==> config.mk <==
export PLATFORM = asap7
export DESIGN_NAME = param_stack
export DESIGN_NICKNAME = d
export VERILOG_FILES = /design/src/rtl/param_stack.sv
export SDC_FILE = /design/constraint.sdc
export NUM_CORES = 1
export LEC_CHECK = 0
export ABC_AREA = 1
export BUFFER_PORTS_ARGS = -buffer_cell BUFx2_ASAP7_75t_R
export CORE_MARGIN = 1
export CORE_UTILIZATION = 25
export CORNER = WC
export DETAILED_ROUTE_END_ITERATION = 8
export GPL_ROUTABILITY_DRIVEN = 0
export HOLD_SLACK_MARGIN = 15.0
export PLACE_DENSITY = 0.45
export SLEW_MARGIN = 10
export SYNTH_ARGS = -nofsm -noshare
export SYNTH_HDL_FRONTEND = slang
export SYNTH_SLANG_ARGS = --single-unit
==> constraint.sdc <==
# times in ps, capacitances in fF
create_clock -name clk -period 500 [get_ports clk]
set_input_delay 25 -clock clk [delete_from_list [all_inputs] [get_ports clk]]
set_output_delay 25 -clock clk [all_outputs]
set_load 1 [all_outputs]
==> src/rtl/param_stack.sv <==
// Parametrised LIFO stack with saturate/wrap full policy, replace-top, synchronous
// clear and sticky overflow/underflow flags. Storage is a circular array indexed by ptr_q.
module param_stack #(
  parameter int unsigned WIDTH = 12,
  parameter int unsigned DEPTH = 8,
  parameter bit          WRAP  = 1'b0,
  localparam int unsigned CntW = $clog2(DEPTH + 1),
  localparam int unsigned PtrW = $clog2(DEPTH)
) (
  input  logic             clk,
  input  logic             rst_n,
  input  logic             push_sig,
  input  logic             pop_sig,
  input  logic             clear,
  input  logic [WIDTH-1:0] push_data,
  output logic [WIDTH-1:0] pop_data,
  output logic [CntW-1:0]  count,
  output logic             empty,
  output logic             full,
  output logic             overflow,
  output logic             underflow
);

  localparam logic [PtrW-1:0] PtrMax  = PtrW'(DEPTH - 1);
  localparam logic [PtrW-1:0] PtrZero = '0;
  localparam logic [CntW-1:0] CntFull = CntW'(DEPTH);
  localparam logic [CntW-1:0] CntOne  = CntW'(1);

  logic [WIDTH-1:0] mem_q [DEPTH];

  logic [PtrW-1:0] ptr_q, ptr_d;
  logic [CntW-1:0] cnt_q, cnt_d;
  logic            ovf_q, ovf_d;
  logic            udf_q, udf_d;

  logic [PtrW-1:0] ptr_inc, ptr_dec;
  logic            is_empty, is_full;
  logic            mem_we;
  logic [PtrW-1:0] mem_waddr;

  // Explicit modular wrap so non-power-of-two depths behave.
  always_comb begin
    ptr_inc = (ptr_q == PtrMax) ? PtrZero : ptr_q + 1'b1;
    ptr_dec = (ptr_q == PtrZero) ? PtrMax : ptr_q - 1'b1;
  end

  assign is_empty = (cnt_q == '0);
  assign is_full  = (cnt_q == CntFull);

  always_comb begin
    ptr_d     = ptr_q;
    cnt_d     = cnt_q;
    ovf_d     = ovf_q;
    udf_d     = udf_q;
    mem_we    = 1'b0;
    mem_waddr = ptr_q;

    if (clear) begin
      ptr_d = '0;
      cnt_d = '0;
      ovf_d = 1'b0;
      udf_d = 1'b0;
    end else begin
      unique case ({push_sig, pop_sig})
        2'b10: begin
          if (!is_full) begin
            mem_we = 1'b1;
            ptr_d  = ptr_inc;
            cnt_d  = cnt_q + CntOne;
          end else begin
            ovf_d = 1'b1;
            // Wrap mode: ptr_q already indexes the oldest entry when full.
            if (WRAP) begin
              mem_we = 1'b1;
              ptr_d  = ptr_inc;
            end
          end
        end
        2'b01: begin
          if (!is_empty) begin
            ptr_d = ptr_dec;
            cnt_d = cnt_q - CntOne;
          end else begin
            udf_d = 1'b1;
          end
        end
        2'b11: begin
          if (!is_empty) begin
            mem_we    = 1'b1;
            mem_waddr = ptr_dec;
          end else begin
            mem_we = 1'b1;
            ptr_d  = ptr_inc;
            cnt_d  = CntOne;
            udf_d  = 1'b1;
          end
        end
        default: ;
      endcase
    end
  end

  always_ff @(posedge clk or negedge rst_n) begin
    if (!rst_n) begin
      ptr_q <= '0;
      cnt_q <= '0;
      ovf_q <= 1'b0;
      udf_q <= 1'b0;
    end else begin
      ptr_q <= ptr_d;
      cnt_q <= cnt_d;
      ovf_q <= ovf_d;
      udf_q <= udf_d;
    end
  end

  // Gated by rst_n so a write decoded during reset cannot land in the array.
  always_ff @(posedge clk) begin
    if (mem_we && rst_n) begin
      mem_q[mem_waddr] <= push_data;
    end
  end

  assign pop_data  = is_empty ? '0 : mem_q[ptr_dec];
  assign count     = cnt_q;
  assign empty     = is_empty;
  assign full      = is_full;
  assign overflow  = ovf_q;
  assign underflow = udf_q;

endmodule

## After elaboration in Yosys (flattened, before gate mapping)

Memory sizes are Yosys's and may differ from the RTL's.
Index checks and enable logic that the tools add are counted.

| cells by class | value |
|---|---|
| $add $sub $neg | 4 |
| equality and inequality tests | 8 |
| muxes and demuxes | 26 |
| reductions and logical operators | 13 |

Operators by type and width:

| operator | number |
|---|---|
| $mux 3 | 8 |
| $mux 4 | 4 |
| $mux 12 | 1 |
| $pmux 4 s3 | 1 |
| $mux 1 | 10 |
| $ne 3x3->1 const B | 3 |
| $pmux 3 s3 | 1 |
| $reduce_bool 2->1 | 4 |
| $add 4x1->4 const B | 1 |
| $eq 2x2->1 const B | 2 |
| $eq 4x4->1 const B | 1 |
| $logic_not 4->1 | 1 |
| $reduce_and 2->1 | 2 |
| $reduce_and 4->1 | 1 |
| $reduce_bool 4->1 | 1 |
| $sub 4x1->4 const B | 1 |
| $add 3x1->3 const B | 1 |
| $eq 3x3->1 const B | 1 |
| $logic_not 3->1 | 1 |
| $reduce_and 3->1 | 1 |
| $sub 3x1->3 const B | 1 |
| $eq 2x1->1 const B | 1 |
| $pmux 1 s2 | 1 |
| $reduce_or 2->1 | 1 |
| $logic_and 1x1->1 | 1 |

| storage, ports and cells | value |
|---|---|
| flip-flop bits (word level) | 9 |
| memory bits (writable) | 96 |
| input bits | 17 |
| output and inout port bits | 20 |
| word-level logic and storage cells | 56 |
| memories kept | 1 |

Memory list:

| name | words | width | rd ports | clocked after Yosys merged registers in | write ports | line | RTL |
|---|---|---|---|---|---|---|---|
| mem_q | 8 | 12 | 1 | 0 | 1 | 29 | `logic [WIDTH-1:0] mem_q [DEPTH];` |

## Depth between registers and ports, before layout

Gate-level depths: netlist (run 1).

| depth | value |
|---|---|
| depth in word-level cells | 7 |
| gate-level depth with buffers | 10 |
| depth with buffers taken out | 8 |

## Least setup slack after synthesis (run 1)

Ideal clock, no wire load.

| timing | value |
|---|---|
| path type | register -> register |
| start | register cnt_q[1], in the netlist count[1] |
| end | memory mem_q[0][10] |
| library setup time | 30.0 ps |
| data arrival time | 488.3 ps |
| data required time | 470.0 ps |
| slack | -18.3 ps |
| cell stages (with the launch flop) | 10 |
| buffers on the path | 2 |
| period minus slack after synthesis | 518.3 ps |
| cell sequence | DFFASRHQNx1 > NAND2x1 > NOR2x1 > BUFx2 > OAI21x1 > OAI21x1 > NAND2x2 > BUFx3 > OAI21x1 > NAND2x1 |

| between the ends | value |
|---|---|
| elaborated cells between the ends (all ways) | 11 |
| those cells by class | eq/ne (1); mux (8); reduce/logical (2) |

RTL lines:

| what | line | RTL |
|---|---|---|
| from (decl) | 32 | `logic [CntW-1:0] cnt_q, cnt_d;` |
| from (signal assigned) | 111 | `cnt_q <= cnt_d;` |
| $logic_not 4->1 | 47 | `assign is_empty = (cnt_q == '0);` |
| via empty | 18 | `output logic empty,` |
| $mux 3 | - |  |
| $mux 3 | 64 | `unique case ({push_sig, pop_sig})` |
| $mux 3 | 58 | `if (clear) begin` |
| to (decl) | 29 |  |

The timed path passes the listed nets, and every way through them passes these cells.

## Final worst setup path (run 1)

| timing | value |
|---|---|
| start | register ptr_q[1] |
| end | output port pop_data[0] |

| between the ends | value |
|---|---|
| word-level cells in the longest chain between the ends | 4 |
| elaborated cells between the ends (all ways) | 5 |
| those cells by class | add/sub (1); mux (2); reduce/logical (1); memory (1) |

RTL lines:

| what | line | RTL |
|---|---|---|
| from (decl) | 31 | `logic [PtrW-1:0] ptr_q, ptr_d;` |
| from (signal assigned) | 110 | `ptr_q <= ptr_d;` |
| $sub 3x1->3 or $logic_not 3->1 (tied branches) | 44 | `ptr_dec = (ptr_q == PtrZero) ? PtrMax : ptr_q - 1'b1;` |
| $mux 3 * | 44 |  |
| $mem_v2 8x12 * | - |  |
| $mux 12 * | 124 | `assign pop_data = is_empty ? '0 : mem_q[ptr_dec];` |
| to (decl) | 16 | `output logic [WIDTH-1:0] pop_data,` |

Every way passes the cells marked *; elsewhere a longest branch is shown, timed or not.

==> results of run 1 <==
==> area by class of cell <==
class | count | area, sq um | share of cell area
clock buffers | 13 | 1.516 | 0.01267
clock inverters | 3 | 0.5686 | 0.004750
inverters | 120 | 5.453 | 0.04555
multi-input cells | 476 | 57.01 | 0.4762
flip-flops and latches | 105 | 31.41 | 0.2624
well taps | 146 | 4.257 | 0.03557
tie cells | 9 | 0.3937 | 0.003289
repair buffers | 188 | 19.10 | 0.1596
==> layout by cell type (no fill, tap or decap), types with 7 or more instances in the layout <==
master / count
OAI21x1: 132
NAND2x1: 124
INVx1: 110
BUFx2: 100
NAND3x1: 98
DFFHQNx1: 96
BUFx6f: 42
BUFx3: 31
AO22x1: 20
AOI22x1: 16
OA21x2: 13
AO21x1: 12
BUFx4: 10
DFFASRHQNx1: 9
TIEHIx1: 9
NOR2x2: 8
NAND2x2: 8
AND2x2: 7
BUFx12f: 7
==> layer usage <==
layer | up-vias | global-route usage
M1 | 2765 | -
M6 | 0 | 0
M2 | 4105 | 0.1664
M3 | 258 | 0.1316
M7 | - | 0
M4 | 26 | 0.01607
M5 | 0 | 0.009065
==> flip-flops by register name, indices dropped and copies added (netlist names) <==
signal     flops
underflow      1
count          4
overflow       1
ptr_q          3
mem_q         96
==> what timing repair did <==
item / CTS / global route
setup buffers: 24 / 18
hold endpoints to repair: 114 / 8
pin swaps: 13 / 20
cloned: 3 / 5
hold buffers: 42 / 1
endpoints found under the setup margin: 46 / 108
gates resized for setup: 58 / 50
==> through the flow <==
stage	power [mW]	cell area, sq um	hold slack, ps
global route	1.203	119.7	19.51
CTS	1.113	115.6	15.07
global placement	0.9380	106.6	36.47
finish	1.156	119.7	20.48
floorplan	0.8372	100.5	-3.248
detailed placement	0.9380	106.6	35.81
==> worst register-to-register path: stages, from the launching register on <==
cell and delay (ps):
DFFASRHQNx1 111, BUFx3 42, BUFx6f 29, NOR2x2 24, NOR2x2 31, INVx3 23
BUFx3 30, OAI21x1 20, BUFx6f 38, NOR2x2 35, BUFx12f 41, NAND3x1 26
NAND2x1 19
==> where the power goes <==
part           switching [mW]  total, mW  leakage (nW)  internal (mW)
combinational           0.382      0.674          1000          0.291
sequential             0.0272      0.364           287          0.336
clock                  0.0719      0.119          32.4         0.0469
total                   0.481       1.16          1320          0.674
==> path summary, 6_finish.rpt <==
path,slack (ps),endpoint,cells after the start,start
worst max-delay path,-22,pop_data[0],9,ptr_q[1]
worst min-delay path,20,count[2],6,clear
worst max register to register,13,mem_q[2][7],12,ptr_q[1]
worst min register to register,90,mem_q[7][0],3,mem_q[7][0]
max in group asynchronous,429,ptr_q[1],6,rst_n
min in group asynchronous,38,count[1],6,rst_n
==> kinds of logic (layout without fill, tap and decap cells) <==
| family | Yosys count | after routing |
|---|---|---|
| and+or+nand+nor | 258 | 258 |
| AOI/OAI and AO/OA | 213 | 213 |
| buffers and inverters | 185 | 324 |
| DFF | 105 | 105 |
| xor gates and xnor gates | 4 | 4 |
| adders and majority gates | 1 | 1 |
| other | 1 | 9 |
==> flow_metrics.tcl, run 1 <==
set metrics [dict create \
    run_status "finished, violations left" \
    violations "negative setup slack" \
    wl_m2_um 1168 \
    hold_violations 0 \
    post_drt_wl_per_cell_um 2.537 \
    cts_tree "done" \
    final.period_utilization 1.043 \
    fillers 1865 \
    ys_seq_area_frac 0.3157 \
    dp_hpwl_um 1742 \
    cp_max_fo 3 \
    synth_xor_area_frac 0.006450 \
    routed_wl_um 2689 \
    post-route-min-period_ps 521.7 \
    drive_gt1_frac 0.2877 \
    crit_slowest_cell "DFFASRHQNx1" \
    ys_ff_latch 105 \
    p_leak_nw 1321 \
    drt_pre_antenna_iters 4 \
    worstPathArrival_ps 497 \
    synth-compound-area-share 0.2536 \
    max_stage_delay_ps 111 \
    endpoint_kind "primary output" \
    ir_drop_v 0.002440 \
    placedCellCount 951 \
    yosys.area.top_type "DFFHQNx1" \
    overflow 0 \
    grt_usage 0.06672 \
    cts_inserted_buffers 9 \
    drt_iter0_markers 109 \
    timing.final.setup_violations 12 \
    hold_path_class "in2reg" \
    vias_per_cell 6.749 \
    ctsHtreeMaxLevel 3 \
    crit_family "buffers and inverters" \
    grt_pass1_vias 6374 \
    io_buffers 36 \
    top_layer "M5" \
    synth_area_sq_um 99.47 \
    antenna_cells 0 \
    relSlewSlack 0.5725 \
    worst_slew_pin_slew_ps 136.8 \
    fmax_mhz 1917 \
    rsz0062_at_grt "true" \
    post-route-util 0.3056 \
    synthTopCellsByArea "DFFHQNx1 (28%), NAND3x1 (16%), OAI21x1 (15%), NAND2x1 (11%), INVx1 (5.1%)" \
    cp-start-kind "flip-flop" \
    start_util 0.2539 \
    setup-tns-final_ps -182.3 \
    clk_pin_slew_ps 46 \
    areaGrowthSynthToFinish_pct 20.35 \
    chipHeight_um 21.95 \
    crit_required_ps 475 \
    post-place-ws_ps -1.671 \
    power_density_nw_per_um2 9661 \
    io-pin-count 37 \
    syn_avg_cell_area_sq_um 0.1297 \
    vias 7154 \
    fin_nets 927 \
    grt_max_degree 30 \
    yosysTopAreaCellShare 0.2814 \
    worstPathCellList "BUFx3, BUFx6f, NOR2x2, NOR2x2, BUFx6f, OA211x2, OAI21x1, NAND2x1, BUFx3" \
    drv_cap 0 \
    critPathBufInv 4 \
    synth_commonest_cells "OAI21x1 (132), NAND2x1 (126), INVx1 (115)" \
    synthArstFlopShare 0.08571 \
    die-area_sq_um 481.6 \
    die_w_um 21.95 \
    slew_violations 0 \
    post-synth-top-count-cell "OAI21x1" \
    clock_skew_ps 6.834 \
    synthFlopType "DFFHQNx1" \
    synth_comb_area_leader "simple AND/OR/NAND/NOR gates" \
    rows 73 \
    syn_inst 767 \
    clock-sinks 105 \
    setup_slack_ps -21.66 \
    worstSkewPairLatency_ps 101 \
    m3_length_um 1304 \
    ant_nets 0 \
    drc 0 \
    ys_types 33 \
    coreArea_sq_um 391.7 \
    critPathKind "reg2out" \
    synth_fa_ha_area_frac 0.002052 \
    fin_cells 1060 \
    grt_pass1_wl_um 3895 \
    clock_path_buffers 2 \
    synth-simple-area-share 0.3074 \
    cts_root_buf "BUFx4" \
    route.m4.wl_um 190 \
    yosys_warnings 1 \
]
No activity file was read; power rests on OpenSTA's default activity.
==> run 2, diff against run 1 <==
HOLD_SLACK_MARGIN = 8.0   (was 15.0)
REMOVE_ABC_BUFFERS = 1   (was unset)
==> flow_metrics.tcl, run 2 (synthesis gave the netlist of run 1 again) <==
set metrics [dict create \
    post_drt_wl_per_cell_um 2.331 \
    coreArea_sq_um 391.7 \
    fmax_mhz 1924 \
    cp-start-kind "flip-flop" \
    wl_m2_um 1080 \
    drc 0 \
    crit_required_ps 475 \
    critPathKind "reg2out" \
    whs_ps 10.35 \
    cp_max_fo 8 \
    run_status "finished, violations left" \
    worst_slew_pin_slew_ps 136.7 \
    hold_path_class "in2async" \
    cts_inserted_buffers 9 \
    regToRegSetupSlack_ps 13 \
    ctsHtreeMaxLevel 3 \
    ir_drop_v 0.002430 \
    timing.final.setup_violations 12 \
    relSlewSlack 0.5728 \
    grt_usage 0.06164 \
    clock-sinks 105 \
    worstSkewPairLatency_ps 103 \
    start_util 0.2539 \
    routed_wl_um 2422 \
    m3_length_um 1199 \
    grt_pass1_wl_um 3610 \
    final_cell_mix "OAI21x1 (132), NAND2x1 (123), INVx1 (110)" \
    grt_max_degree 27 \
    grt_pass1_vias 6217 \
    die_w_um 21.95 \
    post-route-min-period_ps 519.8 \
    clock_path_buffers 2 \
    hold_violations 0 \
    antenna_cells 0 \
    fin_cells 1039 \
    io-pin-count 37 \
    drive_gt1_frac 0.2699 \
    drv_cap 0 \
    io_buffers 36 \
    dpl_cell_area_sq_um 105.8 \
    fin_nets 907 \
    final.period_utilization 1.040 \
    cts_tree "done" \
    post-place-ws_ps -18.95 \
    die-area_sq_um 481.6 \
    largest_reg_flops 96 \
    placedCellCount 946 \
    rows 73 \
    mostFrequentLayoutCell "OAI21x1" \
    top_layer "M5" \
    overflow 0 \
    chipHeight_um 21.95 \
    rsz0062_at_grt "true" \
    r2r_end "mem_q[2][3]" \
    p_leak_nw 1258 \
    finalInstanceArea_sq_um 116.9 \
    endpoint_kind "primary output" \
    route.m4.wl_um 115 \
    slew_violations 0 \
    power_density_nw_per_um2 9454 \
    ff2ff_path_depth 10 \
    areaGrowthSynthToFinish_pct 17.50 \
    setup_slack_ps -19.81 \
    cts_root_buf "BUFx4" \
    regMostFlops "mem_q" \
    vias_per_cell 6.557 \
    violations "negative setup slack" \
    vias 6813 \
    worstPathArrival_ps 495 \
    clk_pin_slew_ps 49 \
    dp_hpwl_um 1595 \
    drt_iter0_markers 75 \
    ant_nets 0 \
    r2r-start "ptr_q[0]" \
    drt_pre_antenna_iters 4 \
    clock_skew_ps 9.938 \
]
==> run 2: cell types whose count changed in the layout (fill, tap and decap cells not counted), sizes merged <==
| cell | delta |
|---|---|
| CKINVDC | -1 |
| BUF | -20 |
==> run 2: cell type report <==
class,instances,area (sq um)
fillers,1832,274.8
multi-input cells,476,56.99
flip-flops and latches,105,31.41
repair buffers,168,16.69
inverters,120,5.424
well taps,146,4.257
clock buffers,13,1.473
tie cells,9,0.3937
clock inverters,2,0.2333
==> run 2: through the flow <==
step | total power [mW] | util | TNS [ps]
floorplan | 0.7845 | - | -75000
global placement | 0.9236 | 0.2701 | -212.0
detailed placement | 0.9232 | 0.2701 | -663.1
CTS | 1.074 | 0.2886 | -343.5
global route | 1.153 | 0.2984 | -441.5
finish | 1.105 | 0.2984 | -168.4
==> run 2: report_power, final <==
group | switching (mW) | internal, mW
combinational | 0.364 | 0.267
sequential | 0.0263 | 0.336
clock | 0.0679 | 0.0430
==> run 2: timing repair <==
item | CTS | global route
resized for setup | 55 | 38
endpoints found under the setup margin | 107 | 108
hold buffers | 35 | 3
setup buffers | 18 | 19
pin swaps | 15 | 13
hold endpoints to repair | 114 | 8
gates cloned | 0 | 3
==> run 2: critical path: stages (launching register included) <==
cell         delay (ps)
DFFASRHQNx1         106
BUFx3                41
NAND2x2              26
XOR2x2               54
INVx2                22
NAND2x2              43
BUFx6f               44
OAI22x1              19
BUFx3                33
==> run 2: worst max-delay path by stage <==
stage | slack [ps] | from | to | depth (start not counted)
2_1_floorplan | -776 | ptr_q[0] | mem_q[1][0] | 6
3_3_place_gp | -8 | ptr_q[0] | mem_q[7][10] | 9
3_5_place_dp | -19 | ptr_q[1] | mem_q[7][10] | 9
4_1_cts | -33 | count[0] | pop_data[5] | 9
5_1_grt | -42 | count[0] | pop_data[5] | 9
6_report | -20 | ptr_q[0] | pop_data[11] | 8
==> run 2: per-layer routing <==
metal	track usage	vias up
M1	-	2725
M3	0.1236	215
M5	0.008897	0
M7	0	-
M4	0.01454	23
M2	0.1510	3850
M6	0	0
==> run 3, diff against run 2 <==
RECOVER_POWER = 50   (was unset)
==> flow_metrics.tcl, run 3 (synthesis gave the netlist of run 1 again) <==
set metrics [dict create \
    grt_usage 0.06164 \
    drive_gt1_frac 0.2688 \
    antenna_cells 0 \
    cp_max_fo 8 \
    rows 73 \
    ant_nets 0 \
    critPathKind "reg2out" \
    setup_slack_ps -19.81 \
    fillers 1833 \
    cts_inserted_buffers 9 \
    power_density_nw_per_um2 9452 \
    ctsHtreeMaxLevel 3 \
    hold_path_class "in2async" \
    final_cell_mix "OAI21x1 (132), NAND2x1 (123), INVx1 (111)" \
    overflow 0 \
    mostFrequentLayoutCell "OAI21x1" \
    clock_skew_ps 9.938 \
    io_buffers 36 \
    placedCellCount 946 \
    ir_drop_v 0.002430 \
    clock_path_buffers 2 \
    cts_tree "done" \
    grt_pass1_vias 6217 \
    slew_violations 0 \
    rsz0062_at_grt "true" \
    drv_cap 0 \
    hold_violations 0 \
    drc 0 \
    post_drt_wl_per_cell_um 2.331 \
    areaGrowthSynthToFinish_pct 17.47 \
    relSlewSlack 0.5728 \
    start_util 0.2539 \
    finalInstanceArea_sq_um 116.8 \
    chipHeight_um 21.95 \
    grt_max_degree 27 \
    post-place-ws_ps -18.95 \
    p_leak_nw 1257 \
    grt_pass1_wl_um 3610 \
    worstSkewPairLatency_ps 103 \
    drt_pre_antenna_iters 4 \
    cts_root_buf "BUFx4" \
    drt_iter0_markers 75 \
    timing.final.setup_violations 12 \
    clk_pin_slew_ps 49 \
    post-route-min-period_ps 519.8 \
    worst_slew_pin_slew_ps 136.7 \
    vias 6813 \
    cp-start-kind "flip-flop" \
    post-route-util 0.2983 \
    coreArea_sq_um 391.7 \
    die_w_um 21.95 \
    violations "negative setup slack" \
    clock-sinks 105 \
    largest_reg_flops 96 \
    routed_wl_um 2422 \
    fmax_mhz 1924 \
    io-pin-count 37 \
    regMostFlops "mem_q" \
    worstPathArrival_ps 495 \
    dpl_cell_area_sq_um 105.8 \
    crit_required_ps 475 \
    run_status "finished, violations left" \
    endpoint_kind "primary output" \
    fin_nets 907 \
    die-area_sq_um 481.6 \
    ff2ff_path_depth 11 \
    vias_per_cell 6.557 \
    fin_cells 1039 \
    final.period_utilization 1.040 \
    dp_hpwl_um 1595 \
]
## run 3: cell count changes in the layout (fill, tap and decap cells not counted)
cell and delta:
BUFx2 +1, BUFx3 -1, INVx1 +1, INVx2 -1
## run 3: stage by stage
step,setup TNS [ps],hold slack [ps],total power [mW]
finish,-168.4,10.35,1.104
global route,-643.2,8.962,1.152
CTS,-343.5,8.304,1.074
detailed placement,-663.1,36.18,0.9232
global placement,-212.0,36.61,0.9236
floorplan,-75000,-3.248,0.7845
## run 3: layout make-up
class	count	area, sq um	share of cell area
Sequential cell	105	31.41	0.2688
Timing Repair Buffer	168	16.68	0.1428
Inverter	120	5.409	0.04629
Multi-Input combinational cell	476	56.99	0.4878
Clock inverter	2	0.2333	0.001997
Clock buffer	13	1.473	0.01260
Tap cell	146	4.257	0.03644
Tie cell	9	0.3937	0.003369
## run 3: path summary, 6_finish.rpt
check,from,to,slack (ps)
min in group clk,push_data[4],mem_q[6][4],13
worst max register to register,count[0],mem_q[7][10],10
worst min-delay path,rst_n,ptr_q[1],10
max in group asynchronous,rst_n,count[1],454
worst min register to register,mem_q[7][0],mem_q[7][0],90
worst max-delay path,ptr_q[0],pop_data[11],-20
## run 3: critical path, stage by stage, from the launching register on
cell and delay, ps:
DFFASRHQNx1 106, BUFx3 41, NAND2x2 26, XOR2x2 54, INVx2 22, NAND2x2 43, BUFx6f 44, OAI22x1 19
BUFx3 33
## run 3: per-layer routing
metal | wire (um) | up-vias | global-route usage | share of wire
M3 | 1199 | 215 | 0.1236 | 0.50
M1 | - | 2725 | - | -
M4 | 115 | 23 | 0.01454 | 0.047
M5 | 26 | 0 | 0.008897 | 0.011
M7 | 0 | - | 0 | 0
M2 | 1080 | 3850 | 0.1510 | 0.45
M6 | 0 | 0 | 0 | 0
## run 3: repair_timing
item | CTS | global route
setup endpoints to repair | 107 | 108
setup buffers | 18 | 19
gates resized for setup | 55 | 38
hold endpoints to repair | 114 | 8
pin swaps | 15 | 13
gates cloned | 0 | 3
hold buffers | 35 | 3
## run 3: report_power, final
part / internal, mW / leakage [nW] / switching, mW
registers: 0.336 / 287 / 0.0263
clock network: 0.0430 / 29.0 / 0.0679
logic: 0.266 / 942 / 0.363
total: 0.646 / 1260 / 0.458
